$ cat config.mk
export PLATFORM = ihp-sg13g2
export DESIGN_NAME = instr_split_queue
export DESIGN_NICKNAME = d
export VERILOG_FILES = /design/src/rtl/instr_split_queue.sv
export SDC_FILE = /design/constraint.sdc
export NUM_CORES = 1
export LEC_CHECK = 0
export ABC_AREA = 0
export BUFFER_PORTS_ARGS = -buffer_cell sg13g2_buf_4
export CELL_PAD_IN_SITES_DETAIL_PLACEMENT = 0
export CELL_PAD_IN_SITES_GLOBAL_PLACEMENT = 1
export CORE_ASPECT_RATIO = 1.75
export CORE_UTILIZATION = 42
export DETAILED_ROUTE_END_ITERATION = 6
export GPL_ROUTABILITY_DRIVEN = 0
export HOLD_SLACK_MARGIN = 0.12
export PLACE_DENSITY_LB_ADDON = 0.1
export SLEW_MARGIN = 20
export SYNTH_ARGS = -nofsm -noshare
export SYNTH_HDL_FRONTEND = slang
export SYNTH_SLANG_ARGS = --single-unit
$ cat constraint.sdc
create_clock -name clk -period 1.05 [get_ports clk]
set_input_delay 0.21 -clock clk [delete_from_list [all_inputs] [get_ports clk]]
set_output_delay 0.21 -clock clk [all_outputs]
set_load 0.03 [all_outputs]
$ cat src/rtl/instr_split_queue.sv
// Instruction queue: DEPTH-entry FIFO of {instr, pc} with MIPS field decode of the head entry.
// Optional macro SPLIT_IMM_EXT_EN enables opcode-dependent imm32 extension; otherwise imm32 is 0.
module instr_split_queue #(
    parameter int DEPTH = 2,
    parameter int CNT_W = $clog2(DEPTH + 1)
) (
    input  logic             clk,
    input  logic             reset,
    input  logic             flush,
    input  logic             in_valid,
    output logic             in_ready,
    input  logic [31:0]      instr,
    input  logic [31:0]      pc,
    output logic             out_valid,
    input  logic             out_ready,
    output logic [31:0]      out_pc,
    output logic [5:0]       opcode,
    output logic [4:0]       rs,
    output logic [4:0]       rt,
    output logic [4:0]       rd,
    output logic [4:0]       shamt,
    output logic [5:0]       funct,
    output logic [15:0]      imm16,
    output logic [25:0]      imm26,
    output logic [31:0]      imm32,
    output logic [CNT_W-1:0] count
);

    localparam int PTR_W = (DEPTH > 1) ? $clog2(DEPTH) : 1;

    logic [31:0]      instr_mem_q [DEPTH];
    logic [31:0]      pc_mem_q    [DEPTH];
    logic [PTR_W-1:0] wr_ptr_q, wr_ptr_d;
    logic [PTR_W-1:0] rd_ptr_q, rd_ptr_d;
    logic [CNT_W-1:0] count_q, count_d;
    logic             push, pop;
    logic [31:0]      head_instr;

    function automatic logic [PTR_W-1:0] ptr_inc(input logic [PTR_W-1:0] p);
        return (p == PTR_W'(DEPTH - 1)) ? '0 : p + PTR_W'(1);
    endfunction

    assign in_ready  = (count_q < CNT_W'(DEPTH));
    assign out_valid = (count_q != '0);
    assign push      = in_valid && in_ready;
    assign pop       = out_valid && out_ready;
    assign count     = count_q;

    // NOTE: every variable gets a default first so this block can never infer a latch.
    always_comb begin
        wr_ptr_d = wr_ptr_q;
        rd_ptr_d = rd_ptr_q;
        count_d  = count_q;
        if (flush) begin
            wr_ptr_d = '0;
            rd_ptr_d = '0;
            count_d  = '0;
        end else begin
            if (push) wr_ptr_d = ptr_inc(wr_ptr_q);
            if (pop)  rd_ptr_d = ptr_inc(rd_ptr_q);
            case ({push, pop})
                2'b10:   count_d = count_q + CNT_W'(1);
                2'b01:   count_d = count_q - CNT_W'(1);
                default: count_d = count_q;
            endcase
        end
    end

    // NOTE: state registers use non-blocking assignments so all of them update together at the edge.
    always_ff @(posedge clk) begin
        if (reset) begin
            wr_ptr_q <= '0;
            rd_ptr_q <= '0;
            count_q  <= '0;
        end else begin
            wr_ptr_q <= wr_ptr_d;
            rd_ptr_q <= rd_ptr_d;
            count_q  <= count_d;
        end
    end

    // NOTE: storage is deliberately not reset; an empty queue masks its outputs to zero instead.
    always_ff @(posedge clk) begin
        if (push) begin
            instr_mem_q[wr_ptr_q] <= instr;
            pc_mem_q[wr_ptr_q]    <= pc;
        end
    end

    assign head_instr = out_valid ? instr_mem_q[rd_ptr_q] : '0;
    assign out_pc     = out_valid ? pc_mem_q[rd_ptr_q]    : '0;

    assign opcode = head_instr[31:26];
    assign rs     = head_instr[25:21];
    assign rt     = head_instr[20:16];
    assign rd     = head_instr[15:11];
    assign shamt  = head_instr[10:6];
    assign funct  = head_instr[5:0];
    assign imm16  = head_instr[15:0];
    assign imm26  = head_instr[25:0];

`ifdef SPLIT_IMM_EXT_EN
    // lui places imm16 high; logical immediates zero-extend; everything else sign-extends.
    always_comb begin
        case (opcode)
            6'h0F:             imm32 = {imm16, 16'h0000};
            6'h0C, 6'h0D, 6'h0E: imm32 = {16'h0000, imm16};
            default:           imm32 = {{16{imm16[15]}}, imm16};
        endcase
    end
`else
    assign imm32 = '0;
`endif

endmodule

$ cat ihp-sg13g2_excerpts/config.mk
# From ihp-sg13g2/config.mk (excerpt)
# A value set with ?= is a default, which the design's own settings replace.
export DONT_USE_CELLS += \
sg13g2_lgcp_1 \
sg13g2_sighold \
sg13g2_slgcp_1 \
sg13g2_dfrbp_2
export IO_PLACER_V ?= Metal2
export IO_PLACER_H ?= Metal3
export MIN_ROUTING_LAYER    ?= Metal2
export MAX_ROUTING_LAYER    ?= Metal5
$ cat ihp-sg13g2_excerpts/tech.lef
# From ihp-sg13g2/lef/sg13g2_tech.lef (excerpt)
LAYER Metal2
  TYPE ROUTING ;
  DIRECTION VERTICAL ;
  PITCH 0.48 ;
  WIDTH 0.20 ;
END Metal2
LAYER Metal3
  TYPE ROUTING ;
  DIRECTION HORIZONTAL ;
  PITCH 0.42 ;
  WIDTH 0.20 ;
END Metal3
LAYER Metal4
  TYPE ROUTING ;
  DIRECTION VERTICAL ;
  PITCH 0.48 ;
  WIDTH 0.20 ;
END Metal4
LAYER Metal5
  TYPE ROUTING ;
  DIRECTION HORIZONTAL ;
  PITCH 0.42 ;
  WIDTH 0.20 ;
END Metal5
# From ihp-sg13g2/lef/sg13g2_stdcell.lef (excerpt)
SITE CoreSite
  CLASS CORE ;
  SIZE 0.48 BY 3.78 ;
END CoreSite
$ cat ihp-sg13g2_excerpts/setRC.tcl
# From ihp-sg13g2/setRC.tcl (excerpt)
# kohm/um and pF/um, for estimates until the routed wires are extracted.
set_layer_rc -layer Metal2 -resistance 2.53519E-03 -capacitance 1.69121E-04
set_layer_rc -layer Metal3 -resistance 1.54329E-03 -capacitance 1.82832E-04
set_layer_rc -layer Metal4 -resistance 6.31424E-04 -capacitance 1.66454E-04
set_layer_rc -layer Metal5 -resistance 6.84051E-04 -capacitance 8.57431E-05
set_wire_rc -signal -resistance 2.07259E-03 -capacitance 1.73072E-04
set_wire_rc -clock -resistance 2.48603E-03 -capacitance 1.44812E-04
$ cat ihp-sg13g2_excerpts/cells.lib
/* An excerpt, not the whole library; the values are those that the flow read. It holds, for a
   selection of cell families, the type with the most total area after synthesis of run 1. It also
   covers part of the worst setup path after synthesis of run 1. Delay tables are given for some
   arcs of that path, cut to the rows and columns near its slews and loads. Where several tables fit
   an arc's edges, the slowest sets its delay; tables that set no delay on this path are left out.
   Other cells, attributes and tables are omitted. */
/* ihp-sg13g2/lib/sg13g2_stdcell_typ_1p20V_25C.lib */
library (sg13g2_stdcell_typ_1p20V_25C) {
  delay_model : table_lookup;
  capacitive_load_unit (1,pf);
  leakage_power_unit : "1pW";
  time_unit : "1ns";
  voltage_unit : "1V";
  input_threshold_pct_fall : 50;
  input_threshold_pct_rise : 50;
  nom_temperature : 25;
  nom_voltage : 1.2;
  output_threshold_pct_fall : 50;
  output_threshold_pct_rise : 50;
  slew_lower_threshold_pct_fall : 20;
  slew_lower_threshold_pct_rise : 20;
  slew_upper_threshold_pct_fall : 80;
  slew_upper_threshold_pct_rise : 80;
  operating_conditions (sg13g2_stdcell_typ_1p20V_25C) {
    process : 1;
    temperature : 25;
    voltage : 1.2;
  }
  lu_table_template (TIMING_DELAY_7x7ds1) {
    variable_1 : input_net_transition;
    variable_2 : total_output_net_capacitance;
  }
  cell (sg13g2_a21oi_1) {
    area : 9.072;
    cell_leakage_power : 114.477;
    pin (Y) {
      direction : "output";
      function : "!((A1*A2)+B1)";
      timing () {
        related_pin : "B1";
        timing_sense : negative_unate;
        timing_type : combinational;
        when : "(A1 * !A2)";
        cell_rise (TIMING_DELAY_7x7ds1) {
          index_1 ("0.0186, 0.0966, 0.174");
          index_2 ("0.0234, 0.039");
          values ( \
            "0.177882, 0.26846", \
            "0.213119, 0.303945", \
            "0.246723, 0.338496" \
          );
        }
      }
    }
    pin (A1) {
      direction : "input";
      capacitance : 0.00301392;
      rise_capacitance : 0.00298592;
      fall_capacitance : 0.00304192;
    }
    pin (A2) {
      direction : "input";
      capacitance : 0.00304949;
      rise_capacitance : 0.00309582;
      fall_capacitance : 0.00300316;
    }
    pin (B1) {
      direction : "input";
      capacitance : 0.00287829;
      rise_capacitance : 0.0029488;
      fall_capacitance : 0.00280779;
    }
  }
  cell (sg13g2_buf_1) {
    area : 7.2576;
    cell_leakage_power : 110.317;
    pin (X) {
      direction : "output";
      function : "A";
      timing () {
        related_pin : "A";
        timing_sense : positive_unate;
        timing_type : combinational;
        cell_rise (TIMING_DELAY_7x7ds1) {
          index_1 ("0.0966, 0.174, 0.3294");
          index_2 ("0.0234, 0.039, 0.0648");
          values ( \
            "0.149228, 0.192875, 0.26469", \
            "0.170779, 0.214343, 0.286279", \
            "0.202704, 0.246186, 0.317797" \
          );
        }
      }
    }
    pin (A) {
      direction : "input";
      capacitance : 0.00226339;
      rise_capacitance : 0.00229273;
      fall_capacitance : 0.00223405;
    }
  }
  cell (sg13g2_buf_2) {
    area : 9.072;
    pin (X) {
      direction : "output";
      function : "A";
      timing () {
        related_pin : "A";
        timing_sense : positive_unate;
        timing_type : combinational;
        cell_fall (TIMING_DELAY_7x7ds1) {
          index_1 ("0.0186, 0.0966");
          index_2 ("0.001, 0.0468, 0.078");
          values ( \
            "0.0610477, 0.122568, 0.157706", \
            "0.0973287, 0.160149, 0.195372" \
          );
        }
      }
    }
    pin (A) {
      direction : "input";
      capacitance : 0.00261926;
      rise_capacitance : 0.002663;
      fall_capacitance : 0.00257552;
    }
  }
  cell (sg13g2_buf_8) {
    area : 23.5872;
    pin (X) {
      direction : "output";
      function : "A";
      timing () {
        related_pin : "A";
        timing_sense : positive_unate;
        timing_type : combinational;
        cell_rise (TIMING_DELAY_7x7ds1) {
          index_1 ("0.0186, 0.0966, 0.174, 0.3294");
          index_2 ("0.001, 0.1872");
          values ( \
            "0.0558704, 0.128711", \
            "0.0936785, 0.167695", \
            "0.118276, 0.194256", \
            "0.153844, 0.234287" \
          );
        }
      }
    }
    pin (A) {
      direction : "input";
      capacitance : 0.00856578;
      rise_capacitance : 0.00870885;
      fall_capacitance : 0.00842272;
    }
  }
  cell (sg13g2_dfrbpq_1) {
    area : 48.9888;
    cell_leakage_power : 510.516;
    pin (Q) {
      direction : "output";
      function : "IQ";
      timing () {
        related_pin : "CLK";
        timing_sense : non_unate;
        timing_type : rising_edge;
        cell_rise (TIMING_DELAY_7x7ds1) {
          index_1 ("0.0186, 0.0966");
          index_2 ("0.0234, 0.039");
          values ( \
            "0.221556, 0.264872", \
            "0.259702, 0.303134" \
          );
        }
      }
    }
    pin (CLK) {
      direction : "input";
      capacitance : 0.00276968;
      rise_capacitance : 0.00296935;
      fall_capacitance : 0.00253673;
    }
    pin (D) {
      direction : "input";
      capacitance : 0.00141962;
      rise_capacitance : 0.00140953;
      fall_capacitance : 0.00142972;
    }
    pin (RESET_B) {
      direction : "input";
      capacitance : 0.00508666;
      rise_capacitance : 0.00509659;
      fall_capacitance : 0.00507838;
    }
    ff (IQ,IQN) {
      clear : "RESET_B'";
      clocked_on : "CLK";
      next_state : "D";
    }
  }
  cell (sg13g2_mux2_1) {
    area : 18.144;
    cell_leakage_power : 246.339;
    pin (X) {
      direction : "output";
      function : "(!S*A0)+(S*A1)";
    }
    pin (A0) {
      direction : "input";
      capacitance : 0.00278055;
      rise_capacitance : 0.00282301;
      fall_capacitance : 0.00273808;
    }
    pin (A1) {
      direction : "input";
      capacitance : 0.00288461;
      rise_capacitance : 0.0029269;
      fall_capacitance : 0.00284232;
    }
    pin (S) {
      direction : "input";
      capacitance : 0.00505031;
      rise_capacitance : 0.00509659;
      fall_capacitance : 0.00500403;
    }
  }
  cell (sg13g2_nand2b_1) {
    area : 9.072;
    cell_leakage_power : 128.618;
    pin (Y) {
      direction : "output";
      function : "!(!A_N*B)";
    }
    pin (A_N) {
      direction : "input";
      capacitance : 0.00224218;
      rise_capacitance : 0.0022721;
      fall_capacitance : 0.00221226;
    }
    pin (B) {
      direction : "input";
      capacitance : 0.00302537;
      rise_capacitance : 0.00314371;
      fall_capacitance : 0.00290704;
    }
  }
  cell (sg13g2_nor2_1) {
    area : 7.2576;
    pin (Y) {
      direction : "output";
      function : "!(A+B)";
      timing () {
        related_pin : "A";
        timing_sense : negative_unate;
        timing_type : combinational;
        cell_fall (TIMING_DELAY_7x7ds1) {
          index_1 ("0.0186, 0.0966");
          index_2 ("0.001, 0.0234");
          values ( \
            "0.025147, 0.0766595", \
            "0.0514367, 0.123247" \
          );
        }
      }
    }
    pin (A) {
      direction : "input";
      capacitance : 0.00304068;
      rise_capacitance : 0.00301218;
      fall_capacitance : 0.00306918;
    }
    pin (B) {
      direction : "input";
      capacitance : 0.00291906;
      rise_capacitance : 0.00299277;
      fall_capacitance : 0.00284534;
    }
  }
}
# Cells and area after synthesis of run 1, for the excerpt's cell types
# synth_cell_usage
cell	n	total_area_um2
dfrbpq_1	133	6515.5
mux2_1	129	2340.6
buf_1	88	638.7
a21oi_1	65	589.7
nand2b_1	65	589.7
buf_8	8	188.7
buf_2	8	72.6
nor2_1	5	36.3
types not in the excerpt (15)	86	898.1
all cells	587	11869.8

# Cell delays on the worst setup path before layout of run 1
# No wires, ideal clock.
# synth_path_start
kind	flip-flop to output port
launch_clock_arrival_ns	0.0000
# synth_path_arcs
cell	pins	edges	input_transition_ns	fanout	output_load_pF	arc_delay_ns	t_out_ns
dfrbpq_1	CLK to Q	rise to rise	0.0000	2	0.0387	0.2549	0.2549
buf_8	A to X	rise to rise	0.1644	6	0.0209	0.1233	0.3782
nor2_1	A to Y	rise to fall	0.0309	2	0.0048	0.0386	0.4168
buf_2	A to X	fall to fall	0.0520	10	0.0269	0.1117	0.5286
buf_2	A to X	fall to fall	0.0539	10	0.0281	0.1142	0.6427
a21oi_1	B1 to Y	fall to rise	0.0556	3	0.0346	0.2596	0.9024
buf_1	A to X	rise to rise	0.3084	1	0.0300	0.2168	1.1192
# synth_path_end
arrival_ns	1.1192
t_required_ns	0.8400
slack_ns	-0.2792

==> results_dict.tcl, run 1 <==
set metrics [dict create \
    hold_class "in -> reg" \
    cts_tree "built" \
    period_share_pct 130 \
    ir_drop_mv 11.3 \
    worst_pin_slew_ps 173 \
    viasPerCell 4.88 \
    placed_area_um2 15400 \
    dieHeight_um 257 \
    drcViolationCount 0 \
    total_power_mw 17.0 \
    setup_viol 175 \
    slowest_delay_ps 200 \
    hpwlAfterDp_mm 19.6 \
    netSwitchingPower_mw 3.05 \
    r2r_setup_slack_ps -70 \
    synthDistinctLibCells 23 \
    htree_num_levels 5 \
    finalHoldViolations 0 \
    dp_slack_ps -29.4 \
    final_cell_mix "buf_8 (147), tiehi (133), dfrbpq_1 (130), mux2_1 (129), buf_4 (93)" \
    worstSetupEndpointType "primary output" \
    seq_area_um2 6520 \
    violations "fanout limit, setup timing" \
    p_int_mw 13.9 \
    clkTransAtPathRegs_ps 30 \
    fillers 1057 \
    layout_setup_ws_ps -313 \
    fmax_mhz 734 \
    tapcell.inserted 0 \
    rsz0062_at_grt "true" \
    coreArea_um2 27800 \
    grt_pass1_vias 5568 \
    drv_fanout 1 \
    required_ps 840 \
    cts_max_path_buffers 3 \
    layout_commonest_cell "buf_8" \
    multi_input_area_um2 4480 \
    ant_nets 0 \
    grt_antenna_before_repair 0 \
    syn_inst 587 \
    slowest_stage "dfrbpq_2" \
    drt-total-wl_mm 26.2 \
    dieArea_um2 41700 \
    yosysTopAreaCell "dfrbpq_1" \
    synthTopCellsByArea "dfrbpq_1 (55%), mux2_1 (20%), buf_1 (5.4%)" \
    dr.pass1.iters 4 \
    grt_max_degree 17 \
    seq_area_frac_synth_pct 54.9 \
    sequentialPowerShare_pct 49.3 \
    portBuffers 178 \
    critPathKind "reg -> out" \
    path_cells "buf_8, buf_8, nand2b_1, a21oi_2, buf_8" \
    cts-root-buf "buf_8" \
    min_period_ps 1360 \
    cap_violations 0 \
    layout.cells.non_filler 1031 \
    syn_area_per_cell_um2 20.2 \
    grt_pass1_wl_mm 39.1 \
    critPathLaunchType "register" \
    critPathArrivalTime_ps 1150 \
    die_w_um 162 \
    nets 1097 \
    row_count 58 \
    critPathMaxFanout 8 \
    layout-drive-gt1-share_pct 36.1 \
    start_util_pct 42.7 \
    via_count 5033 \
    clock-sinks 133 \
    ios 211 \
    grt_overflow 0 \
    clkLatencyLatePin_ps 370 \
    cts_buffers 49 \
    finalClockSkew_ps 12.2 \
    final_area_um2 20600 \
    comb_power_share_pct 13.2 \
    crit_top_cell "buf_8" \
    setup-tns-final_ps -30990 \
    yosys.area.top_type_share_pct 54.9 \
    drt_iter0_drc 136 \
    ys_warn_count 1 \
    num_antenna_cells 0 \
    grtUsageTotal_pct 8.28 \
    switching_share_pct 18.0 \
    p_clk_share_pct 37.4 \
    fin_util_pct 74.1 \
    maxSlewViolCount 0 \
    routedWlPerCell_um 25.4 \
    leakage_nw 729 \
    synth_area_um2 11900 \
    timing.slew.headroom_pct 93.1 \
    power_per_cell_area_nw_per_um2 825 \
    ys_seq_elements 133 \
    dp_cells 886 \
    status "complete, but fails checks" \
    whs_ps 136 \
    area_growth_pct 73.4 \
]
-- synthesized netlist by cell type (all sizes together) --
master and n:
nor2b 2, tiehi 1, nand3 1, tielo 1, inv 2, or2 1, dfrbpq 133, o21ai 2
nor2 6, a22oi 1, a21oi 65, buf 111, nand2b 66, nand2 64, xor2 2, mux2 129
-- per-layer routing --
| metal | up-vias | track usage, % | routed length (um) | share of wire [%] |
|---|---|---|---|---|
| Metal1 | 2733 | - | - | - |
| Metal2 | 2258 | 20.9 | 14600 | 56 |
| Metal3 | 38 | 12.9 | 11400 | 44 |
| Metal4 | 4 | 0.140 | 142 | 0.54 |
| Metal5 | - | 0 | 15 | 0.057 |
-- final cells by class --
class	instances	area share [%]
sequential	133	31.7
multi-input combinational	339	21.8
inverter	2	0.176
tie	165	5.82
timing repair buffer	338	33.1
clock buffer	49	7.31
clock inverter	5	0.132
-- kinds of logic after synthesis --
| family | synth area share [%] |
|---|---|
| AOI/OAI and AO/OA | 5.21 |
| xor gates and xnor gates | 0.245 |
| buffers and inverters | 10.1 |
| DFF | 54.9 |
| muxes | 19.7 |
| other | 0.122 |
| and+or+nand+nor | 9.71 |
-- state kept, by name, indices dropped and copies added, names as in the netlist, named ones only --
name	flops
count	2
instr_mem_q	64
pc_mem_q	64
rd_ptr_q	1
wr_ptr_q	1
-- final timing paths --
kind                                        start           endpoint  depth (start not counted)
worst min-delay path                    out_ready           count[1]                          4
worst max-delay path                     register           imm26[1]                          5
worst min register to register  instr_mem_q[1][4]  instr_mem_q[1][4]                          1
worst max register to register           count[1]  instr_mem_q[0][7]                          7
-- power by group through the flow --
| stage | Sequential, mW | Clock (mW) | Combinational [mW] |
|---|---|---|---|
| after floorplan | 8.29 | 0 | 1.28 |
| after global placement | 8.39 | 0 | 1.64 |
| after detailed placement | 8.42 | 0 | 1.67 |
| after CTS | 8.38 | 6.44 | 2.06 |
| after global routing | 8.45 | 6.71 | 2.40 |
| final | 8.38 | 6.36 | 2.25 |
-- timing repair --
action	in CTS	in global routing
endpoints found under the hold margin	130	0
setup buffers	12	11
setup endpoints to repair	115	186
hold buffers	68	0
pin swaps	37	17
resized for setup	153	106
-- critical path: cells and delay by family (launching register included) --
family	cells	cell delay (ps)
buffers and inverters	3	320
flip-flops	1	200
AO/OA/AOI/OAI	1	170
AND/OR/NAND/NOR	1	100
(Power assumes the default switching activity.)
==> inputs of run 2 (changes only) <==
--- a/config.mk
+++ b/config.mk
@@ -15,6 +15,7 @@
 export GPL_ROUTABILITY_DRIVEN = 0
 export HOLD_SLACK_MARGIN = 0.12
 export PLACE_DENSITY_LB_ADDON = 0.1
+export SKIP_LAST_GASP = 1
 export SLEW_MARGIN = 20
 export SYNTH_ARGS = -nofsm -noshare
 export SYNTH_HDL_FRONTEND = slang
==> run 2 against run 1 <==
  * The flow still finishes with violations (fanout limit, setup timing)
  * Clock skew barely moved
  * Wire length shrank 0.18%
  * First-iteration DRC count up 15%
  * Critical path depth stayed put
  * Sequential share of layout area grew 0.75 points
  * Maximum frequency is 0.39% higher
==> results_dict.tcl, run 2 (synthesis results as in run 1) <==
set metrics [dict create \
    ir_drop_mv 11.3 \
    clkTransAtPathRegs_ps 30 \
    whs_ps 152 \
    whs_path_depth 4 \
    wl_metal4_um 171 \
    rsz0062_at_grt "true" \
    critPathMaxFanout 8 \
    drv_fanout 1 \
    worstSetupEndpointType "primary output" \
    tapcell.inserted 0 \
    timing.slew.headroom_pct 93.1 \
    dieArea_um2 41700 \
    critPathArrivalTime_ps 1150 \
    setup-tns-final_ps -28830 \
    grtUsageTotal_pct 8.28 \
    drcViolationCount 0 \
    min_period_ps 1360 \
    setup_viol 107 \
    sequentialPowerShare_pct 49.5 \
    leakage_nw 740 \
    min_from "out_ready" \
    p_clk_share_pct 37.6 \
    period_share_pct 129 \
    whs_endpoint "count[1]" \
    via_count 4938 \
    layout.cells.non_filler 1027 \
    timing.rr.start "count[1]" \
    routedWlPerCell_um 25.4 \
    reg2reg_depth 6 \
    power_per_cell_area_nw_per_um2 841 \
    finalHoldViolations 0 \
    status "complete, but fails checks" \
    cts-root-buf "buf_8" \
    cts_max_path_buffers 3 \
    fmax_mhz 736 \
    portBuffers 178 \
    hpwlAfterDp_mm 19.6 \
    grt_pass1_wl_mm 39.1 \
    reg2reg_to "instr_mem_q[0][7]" \
    dr.pass1.iters 4 \
    start_util_pct 42.7 \
    netSwitchingPower_mw 3.03 \
    violations "fanout limit, setup timing" \
    drt_iter0_drc 156 \
    required_ps 840 \
    area_growth_pct 69.4 \
    final_cell_mix "buf_8 (145), tiehi (133), dfrbpq_1 (130), mux2_1 (129), buf_4 (101)" \
    viasPerCell 4.81 \
    coreArea_um2 27800 \
    layout_setup_ws_ps -308 \
    dr_wl_metal3_mm 11.4 \
    cts_buffers 49 \
    grt_pass1_vias 5562 \
    finalClockSkew_ps 12.6 \
    grt_max_degree 17 \
    htree_num_levels 5 \
    switching_share_pct 17.9 \
    hold_class "in -> reg" \
    dp_cells 886 \
    ant_nets 0 \
    worst_pin_slew_ps 173 \
    clock-sinks 133 \
    grt_overflow 0 \
    row_count 58 \
    critPathKind "reg -> out" \
    p_int_mw 13.9 \
    num_antenna_cells 0 \
    dieHeight_um 257 \
    maxSlewViolCount 0 \
    die_w_um 162 \
    layout_commonest_cell "buf_8" \
    ios 211 \
    clkLatencyLatePin_ps 370 \
    drt-total-wl_mm 26.1 \
    cap_violations 0 \
    wl_metal2_mm 14.6 \
    nets 1093 \
    r2r_setup_slack_ps 20 \
    grt_antenna_before_repair 0 \
    critPathLaunchType "register" \
    layout-drive-gt1-share_pct 35.7 \
    comb_power_share_pct 12.9 \
    cts_tree "built" \
]
[run 2: cell types whose count changed in the layout (fill, tap and decap cells not counted), sizes merged]
cell,previous run,this run
buf,319,315
[run 2: area by class of cell]
cell class              count  area (um2)
fillers                  1117        7680
tie cells                 165        1200
repair buffers            334        6350
clock inverters             5        27.2
clock buffers              49        1500
multi-input cells         339        4480
inverters                   2        25.4
flip-flops and latches    133        6520
[run 2: critical path: stages (launching register included)]
cell	delay, ps
dfrbpq_2	200
buf_8	110
buf_8	80
nand2b_1	100
a21oi_2	170
buf_8	130
[run 2: how the worst max path moves through the flow]
stage               slack (ps)  startpoint  cells past startpoint                 to
finish                    -310    register                      5           imm26[1]
global route              -390    register                      5           imm26[8]
CTS                       -330    register                      5              rd[3]
detailed placement         -30    register                      5              rd[3]
global placement           -10    in_valid                      5  instr_mem_q[1][7]
floorplan                  -20    count[1]                      6           imm16[2]
[run 2: per-stage QoR]
stage	area (um2)	setup slack (ps)	power, mW	utilization (%)
detailed placement	15400	-29.4	10.1	55.5
CTS	19400	-332	16.9	69.7
global route	20100	-387	17.5	72.4
finish	20100	-308	16.9	72.4
floorplan	13600	-19.2	9.57	-
global placement	15400	-9.79	10.0	55.5
[run 2: per-layer routing]
layer / part of all wire [%] / GRT usage [%]
Metal2: 56 / 20.9
Metal3: 43 / 12.9
Metal4: 0.65 / 0.194
Metal5: 0.031 / 0
[run 2: power by group through the flow]
stage | clock network [mW] | logic (mW) | registers [mW]
floorplan | 0 | 1.28 | 8.29
global placement | 0 | 1.64 | 8.39
detailed placement | 0 | 1.67 | 8.42
CTS | 6.44 | 2.04 | 8.38
global route | 6.71 | 2.34 | 8.45
finish | 6.36 | 2.18 | 8.37
[run 2: what timing repair did]
item	CTS	global route
hold buffers	68	0
setup endpoints to repair	115	236
gates resized for setup	140	86
endpoints found under the hold margin	130	0
pin swaps	37	15
setup buffers	12	9
==> inputs of run 3 (changes only) <==
--- a/config.mk
+++ b/config.mk
@@ -5,12 +5,12 @@
 export SDC_FILE = /design/constraint.sdc
 export NUM_CORES = 1
 export LEC_CHECK = 0
-export ABC_AREA = 0
+export ABC_AREA = 1
 export BUFFER_PORTS_ARGS = -buffer_cell sg13g2_buf_4
 export CELL_PAD_IN_SITES_DETAIL_PLACEMENT = 0
 export CELL_PAD_IN_SITES_GLOBAL_PLACEMENT = 1
 export CORE_ASPECT_RATIO = 1.75
-export CORE_UTILIZATION = 42
+export CORE_UTILIZATION = 41
 export DETAILED_ROUTE_END_ITERATION = 6
 export GPL_ROUTABILITY_DRIVEN = 0
 export HOLD_SLACK_MARGIN = 0.12
==> run 3 against run 2 <==
  * The run still ends with fanout limit, setup timing unresolved
  * Utilization fell by 3.7 points
  * Synthesized cell count rose by 36%
  * Sequential cell count stayed put
  * Sequential share of layout area fell by 0.36 points
  * Maximum frequency decreased by 1.6%
  * Via count up 19%
  * Highest routed layer is now Metal4
  * Final area up 1.1%
==> results_dict.tcl, run 3 <==
set metrics [dict create \
    status "complete, but fails checks" \
    violations "fanout limit, setup timing" \
    start_util_pct 41.6 \
    total_power_mw 16.7 \
    slowest_stage "dfrbpq_2" \
    synth_common_cells "o21ai_1 (192), dfrbpq_1 (133), inv_1 (133)" \
    dr_wl_metal3_mm 11.9 \
    nets 1332 \
    dieArea_um2 43900 \
    fillers 1398 \
    comb_power_share_pct 12.6 \
    critPathKind "reg -> out" \
    p_int_mw 13.5 \
    cts_tree "built" \
    finalHoldViolations 0 \
    ant_nets 0 \
    grt_pass1_wl_mm 40.5 \
    synth_area_um2 12300 \
    whs_ps 133 \
    path_cells "nor2_2, inv_4, buf_16, buf_16, o21ai_1, a21oi_2, buf_8" \
    ys_seq_elements 133 \
    ys_warn_count 1 \
    grtUsageTotal_pct 8.03 \
    rsz0062_at_grt "true" \
    wl_metal2_mm 13.9 \
    fmax_mhz 724 \
    synthMostInstantiatedCell "o21ai_1" \
    layout_setup_ws_ps -331 \
    coreArea_um2 29600 \
    via_count 5880 \
    power_per_cell_area_nw_per_um2 823 \
    ios 211 \
    p_clk_share_pct 38.3 \
    drcViolationCount 0 \
    dr.pass1.iters 4 \
    layout-drive-gt1-share_pct 32.0 \
    maxSlewViolCount 0 \
    clkLatencyLatePin_ps 370 \
    area_growth_pct 65.2 \
    syn_inst 800 \
    critPathMaxFanout 8 \
    leakage_nw 808 \
    crit_top_cell "buf_16" \
    setup_viol 109 \
    clock-sinks 133 \
    yosysTopAreaCell "dfrbpq_1" \
    yosys.area.top_type_share_pct 52.9 \
    drt_iter0_drc 227 \
    dieHeight_um 264 \
    num_antenna_cells 0 \
    hpwlAfterDp_mm 19.2 \
    synthTopCellsByArea "dfrbpq_1 (53%), o21ai_1 (14%), nand2_1 (6.2%)" \
    slowest_delay_ps 190 \
    critPathLaunchType "register" \
    synthDistinctLibCells 18 \
    routedWlPerCell_um 20.5 \
    sequentialPowerShare_pct 49.0 \
    highest_layer "Metal4" \
    viasPerCell 4.64 \
    worst_pin_slew_ps 215 \
    setup-tns-final_ps -31150 \
    final_cell_mix "o21ai_1 (192), buf_8 (147), inv_1 (137), tiehi (133), dfrbpq_1 (130)" \
    min_period_ps 1380 \
    multi_input_area_um2 3800 \
    cts-root-buf "buf_8" \
    portBuffers 178 \
    layout_commonest_cell "o21ai_1" \
    clkTransAtPathRegs_ps 30 \
    seq_area_um2 6520 \
    crit_family "buffers and inverters" \
    wl_metal4_um 205 \
    synthFlopType "dfrbpq_1" \
    drv_fanout 1 \
    syn_area_per_cell_um2 15.4 \
    netSwitchingPower_mw 3.22 \
    die_w_um 166 \
    grt_antenna_before_repair 0 \
    htree_num_levels 5 \
    path_buf_inv 4 \
    critPathArrivalTime_ps 1170 \
    finalClockSkew_ps 9.93 \
    cts_max_path_buffers 3 \
    switching_share_pct 19.2 \
    period_share_pct 132 \
    cap_violations 0 \
    drt-total-wl_mm 26.0 \
    row_count 60 \
    required_ps 840 \
    seq_area_frac_synth_pct 52.9 \
    timing.slew.headroom_pct 91.4 \
    worstSetupEndpointType "primary output" \
    hold_class "in -> reg" \
    grt_pass1_vias 6279 \
    cts_buffers 49 \
    ir_drop_mv 16.6 \
    grt_overflow 0 \
    tapcell.inserted 0 \
    grt_max_degree 17 \
]
-- run 3: cell types whose count changed after synthesis, moves of 2 or more --
cell / before / now
nand2_2: 0 / 33
buf_8: 8 / 2
nand2_1: 64 / 105
buf_16: 6 / 11
mux2_1: 129 / 0
nor2_1: 5 / 7
xor2_1: 2 / 0
buf_4: 1 / 19
inv_1: 1 / 133
buf_2: 8 / 3
nand2b_1: 65 / 0
o21ai_1: 2 / 192
-- run 3: cell type report --
class / instances / area share (%)
Inverter: 135 / 3.68
Clock inverter: 5 / 0.134
Tie cell: 165 / 5.89
Multi-Input combinational cell: 407 / 18.7
Sequential cell: 133 / 32.1
Clock buffer: 50 / 7.43
Timing Repair Buffer: 372 / 32.1
-- run 3: through the flow --
stage,setup WS [ps],cells,utilization [%],instance area (um2)
2_1_floorplan,-51.4,963,-,14100
3_3_place_gp,-14.5,1115,54.0,16000
3_5_place_dp,-20.1,1115,54.0,16000
4_1_cts,-342,1247,66.3,19600
5_1_grt,-436,1267,68.7,20300
6_report,-331,1267,68.7,20300
-- run 3: worst register-to-register path, stage delays in order, from the launching register on --
cell,delay (ps)
dfrbpq_2,180
buf_1,100
inv_4,40
nand2_2,60
inv_2,40
nand2_2,110
buf_2,120
buf_8,80
buf_2,90
o21ai_1,100
-- run 3: power by group through the flow --
stage / Combinational [mW] / Clock (mW) / Sequential (mW)
2_1_floorplan: 1.23 / 0 / 8.17
3_3_place_gp: 1.62 / 0 / 8.24
3_5_place_dp: 1.64 / 0 / 8.25
4_1_cts: 1.99 / 6.50 / 8.21
5_1_grt: 2.33 / 6.76 / 8.27
6_report: 2.12 / 6.42 / 8.20
-- run 3: what timing repair did --
action / in CTS / in global routing
endpoints found under the hold margin: 132 / 0
hold buffers: 68 / 0
pin swaps: 9 / 6
cloned: 0 / 0
setup endpoints to repair: 107 / 218
gates resized for setup: 109 / 62
setup buffers: 9 / 21
-- run 3: worst paths after layout --
| kind | start | end | slack, ps | cells past startpoint |
|---|---|---|---|---|
| max | count[0] | imm26[14] | -330 | 7 |
| min | in_valid | wr_ptr_q | 130 | 4 |
| max reg2reg | count[1] | pc_mem_q[0][10] | -10 | 9 |
| min reg2reg | pc_mem_q[1][20] | pc_mem_q[1][20] | 280 | 2 |
-- run 3: kinds of logic (layout without fill, tap and decap cells) --
family / after synthesis / in the layout / share of synthesized area [%]
simple gates: 149 / 149 / 9.82
compound gates: 258 / 258 / 19.0
flops: 133 / 133 / 52.9
buf+inv: 258 / 562 / 18.1
other cells: 2 / 165 / 0.118
-- run 3: metal layers --
layer / GRT usage, % / vias to the layer above
Metal4: 0 / 0
Metal2: 19.7 / 2510
Metal1: - / 3337
Metal3: 13.2 / 33
Metal5: 0 / -
